===== src/rtl/eth_rx_mac_filter_pkg.sv =====
// Shared Ethernet definitions for the receive MAC address filter: FSM states,
// address constants, statistics counter indices and the accept rule.
package eth_rx_mac_filter_pkg;

    localparam int          ETH_ALEN       = 6;
    localparam logic [47:0] ETH_BCAST_ADDR = 48'hFFFF_FFFF_FFFF;

    localparam int STAT_PASS     = 0;
    localparam int STAT_ADDR     = 1;
    localparam int STAT_RUNT     = 2;
    localparam int STAT_OVERRUN  = 3;
    localparam int STAT_NUM      = 4;

    typedef enum logic [2:0] {
        ST_IDLE  = 3'd0,
        ST_HDR   = 3'd1,
        ST_PASS  = 3'd2,
        ST_DROP  = 3'd3,
        ST_FLUSH = 3'd4
    } rx_state_e;

    // Destination-address acceptance; da[40] is the I/G bit of the first byte on the wire.
    function automatic logic mac_accept(
        input logic [47:0] da,
        input logic [47:0] mac,
        input logic        promisc,
        input logic        bcast_en,
        input logic        mcast_en
    );
        logic is_bcast;
        is_bcast = (da == ETH_BCAST_ADDR);
        return promisc || (da == mac) || (bcast_en && is_bcast) ||
               (mcast_en && da[40] && !is_bcast);
    endfunction

endpackage


===== src/rtl/eth_rx_mac_filter_if.sv =====
// Byte stream bundle (AXI-Stream style without back-pressure) used on both
// sides of the receive MAC filter.
interface eth_rx_mac_filter_if #(
    parameter int DATA_WIDTH = 8
) ();

    logic [DATA_WIDTH-1:0] tdata;
    logic                  tvalid;
    logic                  tlast;
    logic                  tuser;

    modport master (output tdata, tvalid, tlast, tuser);
    modport slave  (input  tdata, tvalid, tlast, tuser);

endinterface


===== src/rtl/eth_rx_mac_filter_sat_counter.sv =====
// Saturating up-counter for frame statistics; sticks at all-ones.
module eth_rx_mac_filter_sat_counter #(
    parameter int WIDTH = 32
) (
    input  logic             clk,
    input  logic             rst,
    input  logic             inc_i,
    output logic [WIDTH-1:0] count_o
);

    logic [WIDTH-1:0] count_q, count_d;

    always_comb begin
        count_d = count_q;
        if (inc_i && (count_q != {WIDTH{1'b1}})) begin
            count_d = count_q + WIDTH'(1);
        end
    end

    always_ff @(posedge clk) begin
        if (rst) begin
            count_q <= '0;
        end else begin
            count_q <= count_d;
        end
    end

    assign count_o = count_q;

endmodule


===== src/rtl/eth_rx_mac_filter.sv =====
// Receive-side destination MAC filter: buffers the 6-byte DA, decides pass/drop,
// then forwards the frame through the buffer with a fixed 6-beat delay.
module eth_rx_mac_filter
    import eth_rx_mac_filter_pkg::*;
#(
    parameter int DATA_WIDTH = 8,
    parameter int CNT_WIDTH  = 32
) (
    input  logic                  clk,
    input  logic                  rst,
    eth_rx_mac_filter_if.slave    s_axis,
    eth_rx_mac_filter_if.master   m_axis,
    input  logic [47:0]           local_mac_i,
    input  logic                  cfg_promisc_i,
    input  logic                  cfg_accept_bcast_i,
    input  logic                  cfg_accept_mcast_i,
    output logic [CNT_WIDTH-1:0]  stat_pass_o,
    output logic [CNT_WIDTH-1:0]  stat_drop_addr_o,
    output logic [CNT_WIDTH-1:0]  stat_drop_runt_o,
    output logic [CNT_WIDTH-1:0]  stat_drop_overrun_o,
    output logic                  drop_pulse_o
);

    if (DATA_WIDTH != 8) begin : g_width_check
        $error("eth_rx_mac_filter: DATA_WIDTH must be 8");
    end

    localparam logic [2:0] LAST_HDR_IDX = 3'(ETH_ALEN - 1);
    localparam logic [2:0] FLUSH_LEN    = 3'(ETH_ALEN);

    rx_state_e                    state_q, state_d;
    logic [2:0]                   cnt_q, cnt_d;
    logic [ETH_ALEN-1:0][7:0]     hdr_q, hdr_d;
    logic [47:0]                  mac_q, mac_d;
    logic                         promisc_q, promisc_d;
    logic                         bcast_q, bcast_d;
    logic                         mcast_q, mcast_d;
    logic                         tuser_q, tuser_d;
    logic                         ovr_q, ovr_d;
    logic                         ovr_next;
    logic                         out_valid_q, out_valid_d;
    logic [7:0]                   out_data_q, out_data_d;
    logic                         out_last_q, out_last_d;
    logic                         out_user_q, out_user_d;
    logic                         drop_pulse_q, drop_pulse_d;
    logic [47:0]                  da;
    logic [STAT_NUM-1:0]          stat_inc;
    logic [CNT_WIDTH-1:0]         stat_val [STAT_NUM];

    // Five buffered bytes plus the byte on the bus form the complete DA.
    assign da = {hdr_q[0], hdr_q[1], hdr_q[2], hdr_q[3], hdr_q[4], s_axis.tdata};

    always_comb begin
        state_d      = state_q;
        cnt_d        = cnt_q;
        hdr_d        = hdr_q;
        mac_d        = mac_q;
        promisc_d    = promisc_q;
        bcast_d      = bcast_q;
        mcast_d      = mcast_q;
        tuser_d      = tuser_q;
        ovr_d        = ovr_q;
        ovr_next     = ovr_q;
        out_valid_d  = 1'b0;
        out_data_d   = hdr_q[0];
        out_last_d   = 1'b0;
        out_user_d   = 1'b0;
        stat_inc     = '0;

        case (state_q)
            ST_IDLE: begin
                if (s_axis.tvalid) begin
                    hdr_d[0]  = s_axis.tdata;
                    cnt_d     = 3'd1;
                    mac_d     = local_mac_i;
                    promisc_d = cfg_promisc_i;
                    bcast_d   = cfg_accept_bcast_i;
                    mcast_d   = cfg_accept_mcast_i;
                    if (s_axis.tlast) begin
                        stat_inc[STAT_RUNT] = 1'b1;
                        cnt_d               = 3'd0;
                    end else begin
                        state_d = ST_HDR;
                    end
                end
            end

            ST_HDR: begin
                if (s_axis.tvalid) begin
                    if (s_axis.tlast) begin
                        stat_inc[STAT_RUNT] = 1'b1;
                        cnt_d               = 3'd0;
                        state_d             = ST_IDLE;
                    end else begin
                        hdr_d[cnt_q] = s_axis.tdata;
                        cnt_d        = cnt_q + 3'd1;
                        if (cnt_q == LAST_HDR_IDX) begin
                            if (mac_accept(da, mac_q, promisc_q, bcast_q, mcast_q)) begin
                                state_d = ST_PASS;
                            end else begin
                                stat_inc[STAT_ADDR] = 1'b1;
                                state_d             = ST_DROP;
                            end
                        end
                    end
                end
            end

            ST_PASS: begin
                if (s_axis.tvalid) begin
                    out_valid_d = 1'b1;
                    hdr_d       = {s_axis.tdata, hdr_q[ETH_ALEN-1:1]};
                    if (s_axis.tlast) begin
                        tuser_d = s_axis.tuser;
                        ovr_d   = 1'b0;
                        cnt_d   = FLUSH_LEN;
                        state_d = ST_FLUSH;
                    end
                end
            end

            ST_FLUSH: begin
                out_valid_d = 1'b1;
                hdr_d       = {8'h00, hdr_q[ETH_ALEN-1:1]};
                cnt_d       = cnt_q - 3'd1;
                // A beat seen while flushing belongs to a frame we have no room for.
                if (s_axis.tvalid) begin
                    if (!ovr_q) begin
                        stat_inc[STAT_OVERRUN] = 1'b1;
                    end
                    ovr_next = !s_axis.tlast;
                end
                ovr_d = ovr_next;
                if (cnt_q == 3'd1) begin
                    out_last_d          = 1'b1;
                    out_user_d          = tuser_q;
                    stat_inc[STAT_PASS] = 1'b1;
                    cnt_d               = 3'd0;
                    ovr_d               = 1'b0;
                    state_d             = ovr_next ? ST_DROP : ST_IDLE;
                end
            end

            ST_DROP: begin
                if (s_axis.tvalid && s_axis.tlast) begin
                    cnt_d   = 3'd0;
                    state_d = ST_IDLE;
                end
            end

            default: begin
                cnt_d   = 3'd0;
                state_d = ST_IDLE;
            end
        endcase

        drop_pulse_d = stat_inc[STAT_ADDR] | stat_inc[STAT_RUNT] | stat_inc[STAT_OVERRUN];
    end

    always_ff @(posedge clk) begin
        if (rst) begin
            state_q      <= ST_IDLE;
            cnt_q        <= '0;
            hdr_q        <= '0;
            mac_q        <= '0;
            promisc_q    <= 1'b0;
            bcast_q      <= 1'b0;
            mcast_q      <= 1'b0;
            tuser_q      <= 1'b0;
            ovr_q        <= 1'b0;
            out_valid_q  <= 1'b0;
            out_data_q   <= '0;
            out_last_q   <= 1'b0;
            out_user_q   <= 1'b0;
            drop_pulse_q <= 1'b0;
        end else begin
            state_q      <= state_d;
            cnt_q        <= cnt_d;
            hdr_q        <= hdr_d;
            mac_q        <= mac_d;
            promisc_q    <= promisc_d;
            bcast_q      <= bcast_d;
            mcast_q      <= mcast_d;
            tuser_q      <= tuser_d;
            ovr_q        <= ovr_d;
            out_valid_q  <= out_valid_d;
            out_data_q   <= out_data_d;
            out_last_q   <= out_last_d;
            out_user_q   <= out_user_d;
            drop_pulse_q <= drop_pulse_d;
        end
    end

    for (genvar gi = 0; gi < STAT_NUM; gi++) begin : g_stat
        eth_rx_mac_filter_sat_counter #(
            .WIDTH (CNT_WIDTH)
        ) u_cnt (
            .clk     (clk),
            .rst     (rst),
            .inc_i   (stat_inc[gi]),
            .count_o (stat_val[gi])
        );
    end

    assign m_axis.tdata        = out_data_q;
    assign m_axis.tvalid       = out_valid_q;
    assign m_axis.tlast        = out_last_q;
    assign m_axis.tuser        = out_user_q;
    assign drop_pulse_o        = drop_pulse_q;
    assign stat_pass_o         = stat_val[STAT_PASS];
    assign stat_drop_addr_o    = stat_val[STAT_ADDR];
    assign stat_drop_runt_o    = stat_val[STAT_RUNT];
    assign stat_drop_overrun_o = stat_val[STAT_OVERRUN];

endmodule


===== src/flat_wrapper.sv =====
// flat-port wrapper written by rule: the top's interface ports become plain ports
module eth_rx_mac_filter_flat import eth_rx_mac_filter_pkg::*;
#(
    parameter int DATA_WIDTH = 8,
    parameter int CNT_WIDTH  = 32
)
  (clk, rst, local_mac_i, cfg_promisc_i, cfg_accept_bcast_i, cfg_accept_mcast_i, stat_pass_o, stat_drop_addr_o, stat_drop_runt_o, stat_drop_overrun_o, drop_pulse_o, s_axis_tdata, s_axis_tvalid, s_axis_tlast, s_axis_tuser, m_axis_tdata, m_axis_tvalid, m_axis_tlast, m_axis_tuser);
  eth_rx_mac_filter_if #(.DATA_WIDTH(DATA_WIDTH)) s_axis_i ();
  eth_rx_mac_filter_if #(.DATA_WIDTH(DATA_WIDTH)) m_axis_i ();
  input  logic clk;
  input  logic rst;
  input  logic [47:0] local_mac_i;
  input  logic cfg_promisc_i;
  input  logic cfg_accept_bcast_i;
  input  logic cfg_accept_mcast_i;
  output logic [CNT_WIDTH-1:0] stat_pass_o;
  output logic [CNT_WIDTH-1:0] stat_drop_addr_o;
  output logic [CNT_WIDTH-1:0] stat_drop_runt_o;
  output logic [CNT_WIDTH-1:0] stat_drop_overrun_o;
  output logic drop_pulse_o;
  input wire logic [$bits(s_axis_i.tdata)-1:0] s_axis_tdata;
  input wire logic [$bits(s_axis_i.tvalid)-1:0] s_axis_tvalid;
  input wire logic [$bits(s_axis_i.tlast)-1:0] s_axis_tlast;
  input wire logic [$bits(s_axis_i.tuser)-1:0] s_axis_tuser;
  output wire logic [$bits(m_axis_i.tdata)-1:0] m_axis_tdata;
  output wire logic [$bits(m_axis_i.tvalid)-1:0] m_axis_tvalid;
  output wire logic [$bits(m_axis_i.tlast)-1:0] m_axis_tlast;
  output wire logic [$bits(m_axis_i.tuser)-1:0] m_axis_tuser;
  assign s_axis_i.tdata = s_axis_tdata;
  assign s_axis_i.tvalid = s_axis_tvalid;
  assign s_axis_i.tlast = s_axis_tlast;
  assign s_axis_i.tuser = s_axis_tuser;
  assign m_axis_tdata = m_axis_i.tdata;
  assign m_axis_tvalid = m_axis_i.tvalid;
  assign m_axis_tlast = m_axis_i.tlast;
  assign m_axis_tuser = m_axis_i.tuser;
  eth_rx_mac_filter #(.DATA_WIDTH(DATA_WIDTH), .CNT_WIDTH(CNT_WIDTH)) u_core (.clk(clk), .rst(rst), .s_axis(s_axis_i), .m_axis(m_axis_i), .local_mac_i(local_mac_i), .cfg_promisc_i(cfg_promisc_i), .cfg_accept_bcast_i(cfg_accept_bcast_i), .cfg_accept_mcast_i(cfg_accept_mcast_i), .stat_pass_o(stat_pass_o), .stat_drop_addr_o(stat_drop_addr_o), .stat_drop_runt_o(stat_drop_runt_o), .stat_drop_overrun_o(stat_drop_overrun_o), .drop_pulse_o(drop_pulse_o));
endmodule

===== config.mk =====
export PLATFORM = ihp-sg13g2
export DESIGN_NAME = eth_rx_mac_filter_flat
export DESIGN_NICKNAME = d
export VERILOG_FILES = /design/src/rtl/eth_rx_mac_filter_pkg.sv /design/src/rtl/eth_rx_mac_filter_if.sv /design/src/rtl/eth_rx_mac_filter_sat_counter.sv /design/src/rtl/eth_rx_mac_filter.sv /design/src/flat_wrapper.sv
export SDC_FILE = /design/constraint.sdc
export NUM_CORES = 1
export LEC_CHECK = 0
export ABC_AREA = 1
export BUFFER_PORTS_ARGS = -buffer_cell sg13g2_buf_2
export CAP_MARGIN = 15
export CELL_PAD_IN_SITES_DETAIL_PLACEMENT = 2
export CELL_PAD_IN_SITES_GLOBAL_PLACEMENT = 2
export CORE_MARGIN = 30
export CORE_UTILIZATION = 37
export CTS_CLUSTER_DIAMETER = 100
export DETAILED_ROUTE_END_ITERATION = 8
export PLACE_DENSITY_LB_ADDON = 0.1
export SLEW_MARGIN = 5
export SYNTH_ARGS = -nofsm -noshare
export SYNTH_HDL_FRONTEND = slang
export SYNTH_SLANG_ARGS = --single-unit

===== constraint.sdc =====
create_clock -name clk -period 3.5 [get_ports clk]
set_input_delay 0.175 -clock clk [delete_from_list [all_inputs] [get_ports clk]]
set_output_delay 0.175 -clock clk [all_outputs]
set_load 0.05 [all_outputs]

==> results.json, run 1 <==
{
  "ir_drop_mv": 6.73,
  "ys_seq_elements": 247,
  "synth_xor_area_share_pct": 4.94,
  "seq_area_um2": 12100,
  "yosysTopAreaCell": "dfrbpq_1",
  "cts_htree_levels": 3,
  "wl_metal4_um": 406,
  "cts.sinks": 247,
  "drive_gt1_share_pct": 13.6,
  "combPwrFrac_pct": 17.6,
  "yosys.area_share.simple_pct": 21.3,
  "cp_data_arrival_time_ns": 3.37,
  "avgViaCountPerCell": 5.54,
  "timing.fmax_mhz": 312,
  "grt_max_degree": 9,
  "numPortBuffers": 203,
  "synth_area_leaders": "dfrbpq_1, o21ai_1, a21oi_1",
  "hold_viol": 0,
  "drc_errors": 0,
  "metal3_length_mm": 27.4,
  "cpMostUsedCell": "nor3_2",
  "highest_layer": "Metal4",
  "p_total_mw": 8.46,
  "status": "completed",
  "synth_compound_area_share_pct": 15.4,
  "die_w_um": 314,
  "path_max_fanout": 8,
  "first_global_vias": 12921,
  "drv_fanout": 0,
  "cts_tree": "done",
  "critical-path-top-delay-family": "simple AND/OR/NAND/NOR gates",
  "wirelength_mm": 63.0,
  "synth_comb_area_leader": "simple AND/OR/NAND/NOR gates",
  "wire_per_inst_um": 29.5,
  "hpwlAfterDp_mm": 50.6,
  "syn-cell-area_um2": 23800,
  "whs_ns": 0.0560,
  "critPathKind": "reg2reg",
  "gp_congestion": 0.530,
  "tightest_slew_ns": 0.466,
  "finalInstanceArea_um2": 29300,
  "synth_most_common_cell": "dfrbpq_1",
  "synthCells": 1597,
  "pwr-share-seq_pct": 54.2,
  "wl_metal2_mm": 35.2,
  "dp.cells": 2070,
  "synth_mux_area_share_pct": 0,
  "critPathCaptureType": "flop",
  "place_ws_ns": 0.0911,
  "leakage_nw": 2230,
  "period_needed_ns": 3.20,
  "die-area_um2": 98300,
  "maxCapViolCount": 0,
  "clockBufferDepth": 3,
  "path_buf_inv": 3,
  "antenna_cells": 0,
  "ys_seq_area_share_pct": 50.9,
  "boundaryPins": 204,
  "grt_usage_pct": 8.20,
  "nNetsFinal": 2200,
  "coreArea_um2": 64100,
  "p_sw_mw": 2.12,
  "p_clk_share_pct": 28.2,
  "slew_violations": 0,
  "synth.top_cell.area_share_pct": 50.9,
  "drt_iter0_markers": 571,
  "antenna_found_initial": 0,
  "first_pass_iters": 4,
  "yosysUniqueCellTypes": 31,
  "rows": 67,
  "synth_flop_cell": "dfrbpq_1",
  "path_clk_slew_ns": 0.03,
  "worstPathRequired_ns": 3.67,
  "crit_chain": "nand2_2, nor3_2, nand4_1, nor3_2, nand4_1, nor3_2, nand4_1, nor3_2, nand3_1, nor3_2, nand3_1, nor3_2, nand3_1, buf_4, buf_1, buf_1, nand3_1, nand2_1, nor2_1",
  "setup_viol": 0,
  "critPathMaxStageDelay_ns": 0.27,
  "area_growth_pct": 23.4,
  "power_density_nw_per_um2": 288,
  "tap_cells": 0,
  "ys_warn_count": 1,
  "critical_path.slowest_cell": "nand4_1",
  "timing.final.crit_share_pct": 91.4,
  "cts_root_buffer": "buf_8",
  "antenna_left": 0,
  "chipHeight_um": 314,
  "cts_buffers": 40,
  "multiInputGateArea_um2": 9910,
  "fillCellCount": 4332,
  "place_area_um2": 27500,
  "internal_power_mw": 6.34,
  "grt_pass1_wl_mm": 94.1,
  "p_sw_share_pct": 25.1,
  "synth_area_per_cell_um2": 14.9,
  "initial_core_util_pct": 37.1,
  "vias": 11830,
  "finalClockSkew_ns": 0.0113,
  "hold_buffers": 0,
  "timing.final.ws_setup_ns": 0.300,
  "ys_top_cells_by_count": "dfrbpq_1, o21ai_1, inv_1",
  "instances_no_fill": 2136,
  "clock_latency_ns": 0.30,
  "maxSlewHeadroom_pct": 81.4,
  "start_kind": "flop",
  "overflow": 0,
  "min_path_type": "in2reg"
}
## sequential cells by signal, summed over array words and instances, names as in the netlist
name                         cells
u_core.m_axis.tuser              1
u_core.drop_pulse_o              1
u_core.hdr_q                     8
u_core.mac_q                    48
u_core.ovr_q                     1
u_core.m_axis.tdata              8
u_core.mcast_q                   1
u_core.promisc_q                 1
u_core.out_data_d                8
u_core.state_q                   3
u_core.m_axis.tlast              1
u_core.g_stat.u_cnt.count_o    128
u_core.tuser_q                   1
u_core.m_axis.tvalid             1
u_core.bcast_q                   1
u_core.cnt_q                     3
u_core.da                       32
## path summary, 6_finish.rpt
path | startpoint | end | slack [ns] | cells past startpoint
worst max-delay path | u_core.g_stat[3].u_cnt.count_o[0] | u_core.g_stat[3].u_cnt.count_o[8] | 0.30 | 19
worst min-delay path | s_axis_tuser | u_core.tuser_q | 0.06 | 3
worst max register to register | u_core.g_stat[3].u_cnt.count_o[0] | u_core.g_stat[3].u_cnt.count_o[8] | 0.30 | 19
worst min register to register | u_core.tuser_q | u_core.m_axis.tuser | 0.29 | 1
## cells in the final DEF (no fill, tap or decap), drive strengths merged
cell type / instances
nand3b: 1
nand4: 38
buf: 377
dfrbpq: 247
a221oi: 8
a21oi: 180
a22oi: 10
xor2: 22
nor3: 70
xnor2: 59
inv: 192
nand2b: 12
tiehi: 247
a21o: 1
nand3: 70
and3: 4
nor2b: 35
and2: 7
nor2: 168
o21ai: 197
nor4: 13
nand2: 178
## layout make-up
type	count	share of cell area, %
Sequential cell	247	41.2
Multi-Input combinational cell	1073	33.8
Inverter	191	3.57
Timing Repair Buffer	336	9.62
Clock buffer	41	5.67
Tie cell	247	6.11
Clock inverter	1	0.0186
## kinds of logic after synthesis
group           Yosys count
compound gates          396
xor+xnor                 81
buf+inv                 276
flops                   247
other cells               1
simple gates            596
## power by group through the flow
| stage | clock network (mW) | logic, mW | registers (mW) |
|---|---|---|---|
| finish | 2.39 | 1.49 | 4.58 |
| global route | 2.52 | 1.67 | 4.61 |
| CTS | 2.42 | 1.48 | 4.58 |
| detailed placement | 0 | 1.47 | 4.61 |
| global placement | 0 | 1.43 | 4.61 |
| floorplan | 0 | 0.982 | 4.56 |
## repair_timing
action                                  in CTS  in global routing
endpoints found under the setup margin       0                 68
setup buffers                                0                 24
gates resized for setup                      0                  0
## metal layers
metal / vias to the layer above / GRT usage [%]
Metal4: 0 / 0.0217
Metal3: 60 / 12.9
Metal1: 6336 / -
Metal5: - / 0
Metal2: 5434 / 20.7
## metrics by stage
step                setup TNS (ns)  utilization (%)
floorplan                        0                -
global placement                 0             42.9
detailed placement               0             42.9
CTS                              0             45.5
global route                -0.171             45.8
finish                           0             45.8
## worst min-delay path, delay by kind of cell
family | cells | cell delay, ns
compound gates | 1 | 0.05
buf+inv | 2 | 0.09
No activity file was read; power rests on OpenSTA's default activity.
==> inputs of run 2 (changes only) <==
Settings changed: CORE_MARGIN 30 to unset.
Clock period 3.5 ns to 3 ns, I/O delays scaled along.
==> run 2 against run 1 <==
  * Clock skew decreased by 0.0017 ns
  * Worst hold slack worse by 0.017 ns
  * Routed wire length shrank 4.4%
  * Final area up 0.77%
  * Sequential share of layout area shrank 0.32 points
  * Critical path depth unchanged
  * Clock power rose by 16%
==> results.json, run 2 (synthesis results as in run 1) <==
{
  "critPathKind": "reg2reg",
  "critical-path-top-delay-family": "simple AND/OR/NAND/NOR gates",
  "rr_startpoint": "u_core.g_stat[3].u_cnt.count_o[0]",
  "period_needed_ns": 2.83,
  "min-delay-start": "s_axis_tuser",
  "rows": 66,
  "finalClockSkew_ns": 0.00954,
  "slew_violations": 0,
  "timing.final.crit_share_pct": 94.2,
  "die_w_um": 289,
  "cts_tree": "done",
  "die-area_um2": 83200,
  "status": "completed",
  "setup_viol": 0,
  "wirelength_mm": 60.2,
  "min_path_cells": 3,
  "path_depth": 19,
  "first_global_vias": 12798,
  "hpwlAfterDp_mm": 47.6,
  "cts_root_buffer": "buf_8",
  "grt_usage_pct": 9.23,
  "place_ws_ns": 0.0378,
  "hold_end": "u_core.tuser_q",
  "utilization_pct": 46.9,
  "drc_errors": 0,
  "clock_latency_ns": 0.30,
  "coreArea_um2": 63100,
  "overflow": 0,
  "first_pass_iters": 4,
  "path_clk_slew_ns": 0.03,
  "critPathMaxStageDelay_ns": 0.24,
  "start_kind": "flop",
  "grt_pass1_wl_mm": 91.7,
  "ir_drop_mv": 6.09,
  "wire_per_inst_um": 27.9,
  "timing.final.ws_setup_ns": 0.175,
  "grt_max_degree": 9,
  "antenna_cells": 0,
  "avgViaCountPerCell": 5.45,
  "reg2reg_slack_ns": 0.17,
  "tap_cells": 0,
  "wl_metal2_mm": 34.2,
  "antenna_left": 0,
  "path_buf_inv": 3,
  "worstPathRequired_ns": 3.18,
  "cts_htree_levels": 3,
  "gp_congestion": 0.512,
  "crit_chain": "nand2_2, nor3_2, nand4_1, buf_2, nor3_2, nand4_1, nor3_2, nand4_1, nor3_2, nand3_1, nor3_2, nand3_1, nor3_2, nand3_1, nand2_2, inv_4, buf_1, nor2_1, nor2_1",
  "nNetsFinal": 2219,
  "leakage_nw": 2150,
  "maxCapViolCount": 0,
  "maxSlewHeadroom_pct": 76.2,
  "area_growth_pct": 24.3,
  "largest_reg_flops": 128,
  "drt_iter0_markers": 445,
  "numPortBuffers": 203,
  "cts_buffers": 40,
  "min_path_type": "in2reg",
  "power_density_nw_per_um2": 333,
  "critPathCaptureType": "flop",
  "hold_buffers": 0,
  "boundaryPins": 204,
  "metal3_length_mm": 25.8,
  "antenna_found_initial": 0,
  "fillCellCount": 4319,
  "path_max_fanout": 8,
  "cp_data_arrival_time_ns": 3.00,
  "critical_path.slowest_cell": "dfrbpq_1",
  "hold_viol": 0,
  "ff2ff_path_depth": 19,
  "vias": 11755,
  "wl_metal4_um": 175,
  "cts.sinks": 247,
  "reg2reg_to": "u_core.g_stat[3].u_cnt.count_o[1]",
  "cpMostUsedCell": "nor3_2",
  "timing.fmax_mhz": 354,
  "drv_fanout": 0,
  "chipHeight_um": 289,
  "final_cell_mix": "dfrbpq_1, tiehi, buf_2",
  "clockBufferDepth": 3,
  "tightest_slew_ns": 0.596,
  "drive_gt1_share_pct": 14.4,
  "initial_core_util_pct": 37.7
}
## run 2: worst register-to-register path, delay by kind of cell (launching register included)
kind                   cells  stage delay [ns]
buffers and inverters      3             0.36
DFF                        1             0.24
and+or+nand+nor           16             2.13
## run 2: final cells by class
class	count	area, µm²	share of cell area (%)
Timing Repair Buffer	355	3010	10.2
Tie cell	247	1790	6.06
Multi-Input combinational cell	1073	9950	33.7
Sequential cell	247	12100	40.9
Clock buffer	41	1660	5.63
Inverter	191	1050	3.54
Clock inverter	1	5.44	0.0184
## run 2: how the worst max path moves through the flow
stage / from / to / slack (ns)
2_1_floorplan: u_core.g_stat[0].u_cnt.count_o[0] / u_core.g_stat[0].u_cnt.count_o[0] / 0.22
5_1_grt: u_core.g_stat[3].u_cnt.count_o[0] / u_core.g_stat[3].u_cnt.count_o[1] / -0.07
3_3_place_gp: u_core.da[24] / u_core.g_stat[1].u_cnt.count_o[29] / 0.23
3_5_place_dp: u_core.g_stat[1].u_cnt.count_o[1] / u_core.g_stat[1].u_cnt.count_o[8] / 0.04
4_1_cts: u_core.g_stat[3].u_cnt.count_o[0] / u_core.g_stat[3].u_cnt.count_o[7] / 0.02
6_report: u_core.g_stat[3].u_cnt.count_o[0] / u_core.g_stat[3].u_cnt.count_o[1] / 0.17
## run 2: power by group
group	internal (mW)	switching [mW]
clock network	1.77	1.01
logic	0.557	1.17
registers	5.07	0.272
## run 2: per-stage QoR
step / hold slack (ns) / setup TNS [ns] / power (mW) / instances / instance area, µm²
finish: 0.0388 / 0 / 9.85 / 2155 / 29600
floorplan: 0.249 / 0 / 6.47 / 1843 / 25600
detailed placement: 0.273 / 0 / 7.09 / 2078 / 27500
CTS: 0.0122 / 0 / 9.89 / 2121 / 29200
global placement: 0.269 / 0 / 7.02 / 2078 / 27500
global route: 0.0131 / -1.22 / 10.3 / 2155 / 29600
## run 2: what timing repair did
action	CTS	global route
cloned	0	0
setup endpoints to repair	3	95
pin swaps	1	12
gates resized for setup	0	22
hold endpoints to repair	0	0
setup buffers	1	34
## run 2: metal layers
| layer | vias up | part of all wire [%] | track usage, % |
|---|---|---|---|
| Metal3 | 50 | 43 | 14.5 |
| Metal4 | 0 | 0.29 | 0 |
| Metal5 | - | 0 | 0 |
| Metal2 | 5343 | 57 | 23.3 |
| Metal1 | 6362 | - | - |
==> inputs of run 3 (changes only) <==
Settings changed: CORE_UTILIZATION 37 to 40.
Clock period 3 ns to 3.5 ns, I/O delays scaled along.
==> run 3 against run 2 <==
  * Final cell count fell by 1.4%
  * Non-clock buffer count is 31 lower
  * Count of clock-buffer cells in the layout did not move
  * Sequential share of layout area increased by 0.43 points
  * Clock power is 15% lower
  * Via count up 0.98%
  * Register-to-register slack improved by 0.15 ns
  * Global-route usage increased by 0.81 points
  * Final area down 1.0%
  * Sequential power shrank 14%
  * Combinational power fell by 14%
  * Largest power group unchanged
==> results.json, run 3 (synthesis results as in run 1) <==
{
  "cts_root_buffer": "buf_8",
  "numPortBuffers": 203,
  "period_needed_ns": 3.18,
  "setup_viol": 0,
  "path_max_fanout": 8,
  "path_clk_slew_ns": 0.03,
  "timing.setup.tns_ns": 0,
  "use_metal3_pct": 15.5,
  "cts_tree": "done",
  "drive_gt1_share_pct": 13.6,
  "gp_congestion": 0.499,
  "tap_cells": 0,
  "ctsResizeCount": 0,
  "critical_path.slowest_cell": "dfrbpq_1",
  "die_w_um": 279,
  "initial_core_util_pct": 40.4,
  "min-delay-start": "s_axis_tuser",
  "largest_reg_flops": 128,
  "slew_violations": 0,
  "chipHeight_um": 279,
  "grt_use_metal4_pct": 0.0721,
  "timing.final.crit_share_pct": 90.8,
  "crit_chain": "nand3_1, nor2b_2, nand2_1, nor2b_2, nand2_1, nor3_2, nand2_1, nor2b_2, nand3_1, nor3_2, nand4_1, nor3_2, nand4_1, nor3_2, nand4_1, nand2_2, buf_1, nand2_1, a21oi_1",
  "cp_data_arrival_time_ns": 3.34,
  "drc_errors": 0,
  "coreArea_um2": 58900,
  "antenna_cells": 0,
  "overflow": 0,
  "critPathKind": "reg2reg",
  "grt_max_degree": 9,
  "vias": 11870,
  "wire_per_inst_um": 28.3,
  "leakage_nw": 1920,
  "nNetsFinal": 2188,
  "maxCapViolCount": 0,
  "busiest_layer": "Metal2",
  "grt_usage_pct": 10.0,
  "status": "completed",
  "rsz0062_at_grt": "no",
  "timing.fmax_mhz": 315,
  "grt_use_metal2_pct": 25.5,
  "antenna_left": 0,
  "ir_drop_mv": 11.2,
  "clockBufferDepth": 3,
  "hold_end": "u_core.tuser_q",
  "hpwlAfterDp_mm": 47.7,
  "finalClockSkew_ns": 0.00707,
  "first_pass_iters": 4,
  "cts_buffers": 40,
  "min_path_cells": 3,
  "critPathMaxStageDelay_ns": 0.24,
  "rr_startpoint": "u_core.g_stat[0].u_cnt.count_o[0]",
  "critPathCaptureType": "flop",
  "boundaryPins": 204,
  "first_global_vias": 13128,
  "maxSlewHeadroom_pct": 81.8,
  "drt_iter0_markers": 488,
  "cts.sinks": 247,
  "clock_latency_ns": 0.29,
  "die-area_um2": 77700,
  "area_growth_pct": 23.1,
  "hold_viol": 0,
  "start_kind": "flop",
  "worstPathRequired_ns": 3.66,
  "tightest_slew_ns": 0.455,
  "ff2ff_path_depth": 19,
  "rows": 64,
  "reg2reg_slack_ns": 0.32,
  "avgViaCountPerCell": 5.59,
  "final_cell_mix": "dfrbpq_1, tiehi, buf_2",
  "min_path_type": "in2reg",
  "utilization_pct": 49.7,
  "antenna_found_initial": 0,
  "wirelength_mm": 60.2,
  "grt_pass1_wl_mm": 92.5,
  "cts_htree_levels": 3,
  "reg2reg_to": "u_core.g_stat[0].u_cnt.count_o[19]",
  "power_density_nw_per_um2": 288,
  "drv_fanout": 0
}
-- run 3: changes by cell type in the layout (fill, tap and decap cells not counted) --
cell     delta
buf_1      -17
buf_2      -10
buf_4       -5
nor3_1      +3
nor3_2      -3
nand2_1     +2
nand2_2     -2
buf_8       +1
nor2_1      +1
nor2_2      -1
nor4_1      +1
nor4_2      -1
-- run 3: critical path, delay by kind of cell (launching register included) --
kind / cells / cell delay [ns]
and+or+nand+nor: 17 / 2.53
DFF: 1 / 0.24
buffers and inverters: 1 / 0.20
AOI/OAI and AO/OA: 1 / 0.09
-- run 3: through the flow --
step | setup WS (ns) | power [mW] | std cells | cell area, µm² | hold WS [ns]
finish | 0.323 | 8.44 | 2124 | 29300 | 0.0599
global route | 0.00483 | 8.79 | 2124 | 29300 | 0.0318
CTS | 0.158 | 8.47 | 2113 | 29200 | 0.0343
detailed placement | 0.225 | 6.08 | 2071 | 27500 | 0.276
global placement | 0.534 | 6.01 | 2071 | 27500 | 0.272
floorplan | 0.720 | 5.54 | 1843 | 25600 | 0.261
-- run 3: routing by layer --
layer | routed length, µm | vias up
Metal4 | 660 | 0
Metal1 | - | 6285
Metal3 | 25600 | 97
Metal5 | 0 | -
Metal2 | 34000 | 5488
-- run 3: how the worst max path moves through the flow --
stage | startpoint | endpoint | slack, ns
final | u_core.g_stat[0].u_cnt.count_o[0] | u_core.g_stat[0].u_cnt.count_o[19] | 0.32
after global routing | u_core.g_stat[3].u_cnt.count_o[0] | u_core.g_stat[3].u_cnt.count_o[10] | 0.005
after CTS | u_core.g_stat[3].u_cnt.count_o[0] | u_core.g_stat[3].u_cnt.count_o[4] | 0.16
after detailed placement | u_core.g_stat[3].u_cnt.count_o[0] | u_core.g_stat[3].u_cnt.count_o[1] | 0.23
after global placement | u_core.g_stat[3].u_cnt.count_o[0] | u_core.g_stat[3].u_cnt.count_o[6] | 0.53
after floorplan | u_core.g_stat[0].u_cnt.count_o[0] | u_core.g_stat[0].u_cnt.count_o[0] | 0.72
-- run 3: what timing repair did --
action                     4_1_cts  5_1_grt
setup endpoints to repair        0       28
hold buffers                     0        0
setup buffers                    0       11
-- run 3: layout make-up --
cell class	instances	area, µm²
clock buffer	41	1660
clock inverter	1	5.44
fill	3912	29600
inverter	191	1050
multi-input combinational	1073	9910
sequential	247	12100
tie	247	1790
timing repair buffer	324	2740
-- run 3: where the power goes --
part	internal, mW	total (mW)	switching, mW
clock network	1.52	2.37	0.855
logic	0.477	1.48	1.00
registers	4.34	4.59	0.244
